$ cat config.mk
export PLATFORM = ihp-sg13g2
export DESIGN_NAME = alu_frame_parser
export DESIGN_NICKNAME = d
export VERILOG_FILES = /design/src/rtl/alu_pkg.sv /design/src/rtl/alu_frame_parser.sv
export SDC_FILE = /design/constraint.sdc
export NUM_CORES = 1
export LEC_CHECK = 0
export BUFFER_PORTS_ARGS = -buffer_cell sg13g2_buf_1
export CAP_MARGIN = 20
export CORE_UTILIZATION = 45
export DETAILED_ROUTE_END_ITERATION = 7
export GPL_TIMING_DRIVEN = 0
export PLACE_DENSITY = 0.74
export RECOVER_POWER = 100
export SLEW_MARGIN = 20
export SYNTH_ARGS = -nofsm -noshare
export SYNTH_HDL_FRONTEND = slang
export SYNTH_SLANG_ARGS = --single-unit
$ cat constraint.sdc
create_clock -name clk_i -period 8.4 [get_ports clk_i]
set_input_delay 1.68 -clock clk_i [delete_from_list [all_inputs] [get_ports clk_i]]
set_output_delay 1.68 -clock clk_i [all_outputs]
set_load 0.1 [all_outputs]
$ cat src/rtl/alu_pkg.sv
// Shared opcodes, parser states and header rules for the ALU frame front end.
// Imported by the UART-side frame parser.
package alu_pkg;

    localparam logic [7:0]  OP_ECHO   = 8'hEC;
    localparam logic [7:0]  OP_ADD    = 8'hA0;
    localparam logic [7:0]  OP_MUL    = 8'hA1;
    localparam logic [7:0]  OP_DIV    = 8'hA2;
    localparam logic [15:0] HDR_BYTES = 16'd4;

    typedef enum logic [2:0] {
        S_OPCODE,
        S_RSVD,
        S_LEN_LO,
        S_LEN_HI,
        S_PAYLOAD,
        S_DROP
    } state_t;

    // Arithmetic frames must carry a whole, nonempty set of 32-bit operands.
    function automatic logic hdr_ok(
        input logic [7:0]  op,
        input logic [15:0] len,
        input logic [15:0] max_len
    );
        logic echo;
        logic arith;
        logic len_ok;
        echo   = (op == OP_ECHO);
        arith  = (op == OP_ADD) || (op == OP_MUL) || (op == OP_DIV);
        len_ok = (len >= HDR_BYTES) && (len <= max_len);
        return len_ok &&
               (echo || (arith && (len > HDR_BYTES) && (len[1:0] == 2'b00)));
    endfunction

endpackage

$ cat src/rtl/alu_frame_parser.sv
// Splits the uart_rx byte stream into ALU frame headers and packed
// little-endian payload words; malformed frames are swallowed with an error pulse.
module alu_frame_parser
    import alu_pkg::*;
#(
    parameter logic [15:0] MAX_LEN = 16'd1024
) (
    input  logic        clk_i,
    input  logic        rst_i,
    input  logic [7:0]  in_data_i,
    input  logic        in_valid_i,
    output logic        in_ready_o,
    output logic        hdr_valid_o,
    output logic [7:0]  hdr_op_o,
    output logic [15:0] hdr_len_o,
    output logic [31:0] word_data_o,
    output logic [2:0]  word_bytes_o,
    output logic        word_last_o,
    output logic        word_valid_o,
    input  logic        word_ready_i,
    output logic        err_o
);

    state_t      state;
    logic [7:0]  op_q;
    logic [7:0]  len_lo_q;
    logic [15:0] rem_q;
    logic [1:0]  lane_q;
    logic [31:0] buf_q;
    logic        rdy_q;

    logic        take;
    logic [15:0] len_w;
    logic [15:0] rem_nx;
    logic [31:0] buf_nx;
    logic        final_b;
    logic        word_done;
    logic        good;

    // One bubble per emitted word keeps the packer free of a skid buffer.
    assign in_ready_o = rdy_q & ~word_valid_o;
    assign take       = in_valid_i & in_ready_o;
    assign len_w      = {in_data_i, len_lo_q};
    assign rem_nx     = rem_q - 16'd1;
    assign final_b    = (rem_q == 16'd1);
    assign word_done  = (lane_q == 2'd3) || final_b;
    assign good       = hdr_ok(op_q, len_w, MAX_LEN);

    always_comb begin
        buf_nx = buf_q;
        buf_nx[{lane_q, 3'b000} +: 8] = in_data_i;
    end

    always_ff @(posedge clk_i or posedge rst_i) begin
        if (rst_i) begin
            state        <= S_OPCODE;
            op_q         <= 8'd0;
            len_lo_q     <= 8'd0;
            rem_q        <= 16'd0;
            lane_q       <= 2'd0;
            buf_q        <= 32'd0;
            rdy_q        <= 1'b0;
            hdr_valid_o  <= 1'b0;
            hdr_op_o     <= 8'd0;
            hdr_len_o    <= 16'd0;
            word_data_o  <= 32'd0;
            word_bytes_o <= 3'd0;
            word_last_o  <= 1'b0;
            word_valid_o <= 1'b0;
            err_o        <= 1'b0;
        end else begin
            rdy_q       <= 1'b1;
            hdr_valid_o <= 1'b0;
            err_o       <= 1'b0;
            if (word_valid_o && word_ready_i) begin
                word_valid_o <= 1'b0;
            end
            if (take) begin
                unique case (state)
                    S_OPCODE: begin
                        op_q  <= in_data_i;
                        state <= S_RSVD;
                    end
                    S_RSVD: begin
                        state <= S_LEN_LO;
                    end
                    S_LEN_LO: begin
                        len_lo_q <= in_data_i;
                        state    <= S_LEN_HI;
                    end
                    S_LEN_HI: begin
                        rem_q  <= len_w - HDR_BYTES;
                        lane_q <= 2'd0;
                        buf_q  <= 32'd0;
                        if (good) begin
                            hdr_valid_o <= 1'b1;
                            hdr_op_o    <= op_q;
                            hdr_len_o   <= len_w;
                            state <= (len_w == HDR_BYTES) ? S_OPCODE
                                                          : S_PAYLOAD;
                        end else begin
                            err_o <= 1'b1;
                            state <= (len_w > HDR_BYTES) ? S_DROP
                                                         : S_OPCODE;
                        end
                    end
                    S_PAYLOAD: begin
                        rem_q <= rem_nx;
                        if (word_done) begin
                            word_data_o  <= buf_nx;
                            word_bytes_o <= {1'b0, lane_q} + 3'd1;
                            word_last_o  <= final_b;
                            word_valid_o <= 1'b1;
                            buf_q        <= 32'd0;
                            lane_q       <= 2'd0;
                        end else begin
                            buf_q  <= buf_nx;
                            lane_q <= lane_q + 2'd1;
                        end
                        if (final_b) begin
                            state <= S_OPCODE;
                        end
                    end
                    S_DROP: begin
                        rem_q <= rem_nx;
                        if (final_b) begin
                            state <= S_OPCODE;
                        end
                    end
                    default: begin
                        state <= S_OPCODE;
                    end
                endcase
            end
        end
    end

endmodule
==> results of run 1 <==
power by group through the flow:
stage | Combinational, µW | Sequential, µW | Clock (µW)
final | 372 | 1090 | 799
after global routing | 409 | 1100 | 838
after CTS | 369 | 1090 | 804
after detailed placement | 365 | 1100 | 0
after global placement | 336 | 1100 | 0
after floorplan | 278 | 1090 | 0
sequential cells by signal, summed over array words and instances, names as in the netlist:
signal,flops
buf_q,32
word_last_o,1
op_q,8
rdy_q,1
hdr_op_o,8
word_valid_o,1
word_bytes_o,3
word_data_o,32
hdr_valid_o,1
lane_q,2
err_o,1
len_lo_q,8
rem_q,16
hdr_len_o,16
state,3
routing by layer:
metal	up-vias	track usage (%)	share of wire, %	routed length [µm]
Metal2	2370	21.5	51	12300
Metal5	-	0	0.21	51
Metal3	209	13.2	43	10400
Metal1	2530	-	-	-
Metal4	6	0.370	5.0	1180
through the flow:
stage / setup WS [ps] / util (%) / instances / total power (µW)
2_1_floorplan: 4240 / - / 597 / 1370
3_3_place_gp: 3440 / 47.9 / 670 / 1440
3_5_place_dp: 5060 / 49.5 / 726 / 1460
4_1_cts: 5440 / 55.5 / 780 / 2270
5_1_grt: 4900 / 55.0 / 780 / 2350
6_report: 5050 / 55.0 / 780 / 2260
cells in the final DEF, fill, tap and decap left out, types with 9 or more instances in the layout:
cell,synthesis,final
buf_1,31,169
dfrbpq_1,133,133
mux2_1,81,81
o21ai_1,72,72
inv_1,41,46
buf_8,4,36
nand2_1,36,36
nand3_1,35,35
and2_1,23,23
a21oi_1,15,18
buf_16,4,18
nor2_1,15,15
nor3_1,13,13
a21o_1,10,10
a22oi_1,9,9
nor4_1,9,9
worst min-delay path by stage:
stage,startpoint,endpoint,cells past startpoint,slack (ps)
after floorplan,buf_q[24],buf_q[24],1,250
after global placement,hdr_len_o[11],hdr_len_o[11],1,260
after detailed placement,hdr_len_o[12],hdr_len_o[12],1,260
after CTS,hdr_len_o[13],hdr_len_o[13],1,270
after global routing,hdr_len_o[12],hdr_len_o[12],1,280
final,hdr_len_o[11],hdr_len_o[11],1,270
cell families (layout without fill, tap and decap cells):
group                     count (synthesis)  count (layout)  synth area share, %
AOI/OAI and AO/OA                       112             112                 9.44
xor gates and xnor gates                  7               7                0.871
buffers and inverters                    92             275                 7.47
DFF                                     133             133                 55.9
muxes                                    82              82                 12.8
other                                     1               1               0.0622
and+or+nand+nor                         170             170                 13.5
area by class of cell:
type / instances / area [µm²] / share of cell area (%)
clock inverter: 5 / 27.2 / 0.194
buffer: 51 / 532 / 3.80
tie: 1 / 7.26 / 0.0518
sequential: 133 / 6520 / 46.5
clock buffer: 49 / 1500 / 10.7
multi-input combinational: 371 / 4250 / 30.4
inverter: 41 / 223 / 1.59
timing repair buffer: 129 / 936 / 6.69
worst register-to-register path, stage delays in order, from the launching register on:
cell and delay [ps]:
dfrbpq_1 200, buf_16 80, buf_1 150, nor4_2 300, nand3_1 250, and3_2 180
nand3_1 60, buf_1 170, dlygate4sd3_1 480, buf_1 240, mux2_1 210
==> metrics.md, run 1 <==
| Metric | Value |
|---|---|
| Outcome | `complete, but fails checks` |
| Failing checks | `max-fanout violations` |
| Post-DP HPWL | `17.7 mm` |
| First-pass GRT wire length | `about 37 mm` |
| Max Clk Rate | `298 MHz` |
| Worst Path Arrival | `about 3600 ps` |
| Worst Path Required | `~8700 ps` |
| Crit-path leading delay family | `buffers and inverters` |
| Syn Inst Count | `slightly below 600` |
| Post-route DRC violation count | `0` |
| Via count | `just over 5,000` |
| Crit path time final | `about 3400 ps` |
| CTS-repair resized insts | `0` |
| Ant diodes | `0` |
| Root Buffer | `buf_8` |
| Worst slew margin | `between 80% and 90%` |
| Comb pwr share | `around 16%` |
| RSZ-0062 raised after global routing | `no` |
| Share of layout cells above drive strength 1 | `8.21%` |
| Chip Height | `196 µm` |
| TritonCTS Buffers | `between 40 and 50` |
| Mapped Area | `about 12,000 µm²` |
| Yosys reg bits | `about 130` |
| CP Capture Type | `flop` |
| Fill cells | `1,329` |
| Worst Setup EP | `hdr_len_o[3]` |
| Core area | `~25,000 µm²` |
| Worst skew pair latency | `around 370 ps` |
| # hold bufs at CTS | `0` |
| Fin nets | `just under 800` |
| PortBufs | `73` |
| Avg Inst Size Synth | `19.5 µm²` |
| CP max FO | `8` |
| Leading area contributor after synthesis | `dfrbpq_1` |
| Die X | `196 µm` |
| Vias in the first global route | `5,223` |
| H-tree depth | `5` |
| Max-fanout violation count | `1` |
| Synth top area share | `between 50% and 60%` |
| Total Routing Usage GR | `between 8 and 9%` |
| Startpoint Class | `primary input` |
| Final wirelength | `between 20 and 25 mm` |
| Design Area, Final | `~14,000 µm²` |
| Top cells by count, synth | `dfrbpq_1, mux2_1, o21ai_1` |
| Number of clock sinks | `~130` |
| DR pass1 iterations | `4` |
| Top post-synthesis cells by area | `dfrbpq_1, mux2_1, o21ai_1` |
| HP Class | `flop to flop` |
| Fin Hold WS | `271 ps` |
| PwrDens | `approximately 160 nW/µm²` |
| CP Launch Point | `in_data_i[1]` |
| Routability cong. | `around 0.5` |
| Count of final hold-check violations | `0` |
| Initial antenna violation count | `0` |
| Worst Max-Slew Pin Slew | `around 440 ps` |
| Rows | `42` |
| Die Area | `around 38,000 µm²` |
| Mapped Nets | `a little over 600` |
| Clock Skews | `roughly 5.6 ps` |
| CP Class | `primary input to flop` |
| Top_reg_cell synth | `dfrbpq_1` |
| Yosys warning count | `1` |
| CP Depth | `9` |
| Reg-to-reg endpoint | `hdr_len_o[3]` |
| DP Area | `12,600 µm²` |
| Setup TNS | `0 ps` |
| CP bufs+invs | `4` |
| CTS Buffer Depth | `3` |
| P_leak | `a little over 0.8 µW` |
| Top-level port count | `76` |
| Initial DRC count | `305` |
| Final Cycle Share | `39.9%` |
| Most frequent cell after synthesis | `dfrbpq_1` |
| Initial core utilization | `a little under half` |
| Remaining Overflow, GRT | `0` |
| N_taps | `0` |
| Register area share after synthesis | `a little under three fifths` |
| TritonCTS clock tree | `built` |
| Internal power | `between 1500 and 2000 µW` |
| Maximum vdd drop | `between 1.5 and 2 mV` |
| Reg2reg setup slack | `about 6000 ps` |
| Vias per cell | `6.56` |
| RR Startpoint | `len_lo_q[2]` |
| Avg WL per Cell | `a little over 30 µm` |
| Sequential share of power | `48.3%` |
| Sw Ratio | `between 20% and 30%` |
| Final setup viols | `0` |
| Most common cell on crit path | `buf_1` |
| CP cell instances | `buf_1, nor3_1, nand3_1, and3_2, nand3_1, buf_1, dlygate4sd3_1, buf_1, mux2_1` |
| CP peak stage delay | `between 400 and 500 ps` |
| Clock transition at path regs | `about 20 ps` |
| R2r worst-path depth | `10` |
| Slowest CP cell | `dlygate4sd3_1` |
| Post-route ant nets | `0` |
| Total of max-cap violations | `0` |
| Area growth, synth to finish | `20.0%` |
| Post-CTS setup buffer count | `0` |
| Pin count of the biggest net entering global routing | `17` |
| Switching pwr | `about 500 µW` |
| Pins Over Slew Limit | `0` |
| Synth unique cells | `35` |
| Clock Power Share | `35.3%` |
(Power assumes the default switching activity.)
==> run 2: changes to the inputs <==
==> constraint.sdc (replaced) <==
create_clock -name clk_i -period 3.15 [get_ports clk_i]
set_input_delay 0.63 -clock clk_i [delete_from_list [all_inputs] [get_ports clk_i]]
set_output_delay 0.63 -clock clk_i [all_outputs]
set_load 0.1 [all_outputs]
==> metrics.md, run 2 (synthesis results as in run 1) <==
| Metric | Value |
|---|---|
| Outcome | `complete, but fails checks` |
| Failing checks | `max-fanout violations` |
| Fin nets | `789` |
| Chip Height | `slightly below 200 µm` |
| HP Class | `flop to flop` |
| Rows | `42` |
| TritonCTS clock tree | `built` |
| Post-route DRC violation count | `0` |
| Power Total | `6030 µW` |
| CP Capture Type | `flop` |
| Post-Place Cells | `726` |
| Most frequent cells in the layout | `buf_1, dfrbpq_1, mux2_1` |
| Pin count of the biggest net entering global routing | `17` |
| Commonest non-fill, non-tap cell in the layout | `buf_1` |
| Vias in the first global route | `5,223` |
| PwrDens | `approximately 430 nW/µm²` |
| Design Area, Final | `14,000 µm²` |
| Clock transition at path regs | `20 ps` |
| Final Cycle Share | `between 70 and 80%` |
| Initial antenna violation count | `0` |
| Final setup viols | `0` |
| Remaining Overflow, GRT | `0` |
| Post-Layout Cell Count | `about 800` |
| Total of max-cap violations | `0` |
| CP Launch Point | `len_lo_q[2]` |
| Worst skew pair latency | `between 300 and 400 ps` |
| H-tree depth | `5` |
| Post-CTS setup buffer count | `0` |
| Regs by FF count | `buf_q x32, word_data_o x32` |
| Worst Max-Slew Pin Slew | `between 400 and 500 ps` |
| Die X | `between 150 and 200 µm` |
| Count of final hold-check violations | `0` |
| Clock Skews | `6.10 ps` |
| DP Area | `12,600 µm²` |
| RR Startpoint | `len_lo_q[2]` |
| Post-DP HPWL | `around 18 mm` |
| Total Routing Usage GR | `8.52%` |
| Fin Hold WS | `around 270 ps` |
| Worst Path Arrival | `roughly 2700 ps` |
| Core area | `25,500 µm²` |
| Pins Over Slew Limit | `0` |
| Initial core utilization | `45.8%` |
| Via count | `just over 5,000` |
| Number of clock sinks | `roughly 130` |
| Worst Path Required | `~3400 ps` |
| Vias per cell | `6.58` |
| RSZ-0062 raised after global routing | `no` |
| Final core utilization | `between 50% and 60%` |
| Die Area | `a little under 40,000 µm²` |
| Root Buffer | `buf_8` |
| Hold path start | `hdr_len_o[11]` |
| TritonCTS Buffers | `between 40 and 50` |
| P_leak | `between 0.8 and 0.9 µW` |
| Post-route ant nets | `0` |
| Routability cong. | `~0.52` |
| Top-level port count | `76` |
| First-pass GRT wire length | `between 30 and 40 mm` |
| Area growth, synth to finish | `20.4%` |
| Initial DRC count | `275` |
| Share of layout cells above drive strength 1 | `~8.1%` |
| # hold bufs at CTS | `0` |
| Worst slew margin | `between 80 and 90%` |
| CP Class | `flop to flop` |
| Startpoint Class | `flop` |
| DR pass1 iterations | `4` |
| N_taps | `0` |
| PortBufs | `73` |
| Maximum vdd drop | `4.82 mV` |
| CTS-repair resized insts | `0` |
| Max Clk Rate | `a little over 400 MHz` |
| Avg WL per Cell | `about 31 µm` |
| CP max FO | `8` |
| CTS Buffer Depth | `3` |
| Ant diodes | `0` |
| Max-fanout violation count | `1` |
| Final wirelength | `roughly 24 mm` |
| Crit path time final | `about 2400 ps` |
[run 2: cell types whose count changed in the layout (fill, tap and decap cells not counted)]
cell | previous run | this run
buf_1 | 169 | 171
buf_16 | 18 | 20
buf_2 | 2 | 0
dlygate4sd3_1 | 2 | 0
nor4_1 | 9 | 10
nor4_2 | 3 | 2
[run 2: worst paths after layout]
kind	end	slack, ps	cells past startpoint
min	hdr_len_o[11]	270	1
max	hdr_len_o[3]	720	10
max reg2reg	hdr_len_o[3]	720	10
min in group asynchronous	op_q[6]	660	3
max in group asynchronous	word_data_o[22]	1710	6
min reg2reg	hdr_len_o[11]	270	1
[run 2: cell type report]
cell class / instances / area [µm²]
clock buffers: 49 / 1500
multi-input cells: 371 / 4240
inverters: 41 / 223
flip-flops and latches: 133 / 6520
plain buffers: 51 / 586
repair buffers: 129 / 936
tie cells: 1 / 7.26
fillers: 1322 / 11400
clock inverters: 5 / 27.2
[run 2: where the power goes]
group | internal, µW | switching (µW)
combinational | 434 | 554
sequential | 2760 | 147
clock | 1510 | 626
[run 2: metrics by stage]
stage / worst slack [ps] / setup TNS (ps)
floorplan: 39.7 / 0
global placement: -758 / -97910
detailed placement: 859 / 0
CTS: 1170 / 0
global route: 544 / 0
finish: 719 / 0
[run 2: per-layer routing]
layer   global-route usage, %  vias to the layer above  wire, µm
Metal5                      0                        -         0
Metal2                   21.5                     2381     12300
Metal3                   13.2                      219     10400
Metal4                  0.370                        0      1200
Metal1                      -                     2529         -
[run 2: critical path, cell delays in order, from the launching register on]
cell      delay, ps
dfrbpq_1        200
buf_16           80
buf_1           150
nor4_1          470
nand3_1         320
and3_2          190
nand3_1          60
buf_1           260
buf_16          150
buf_1           210
mux2_1          210
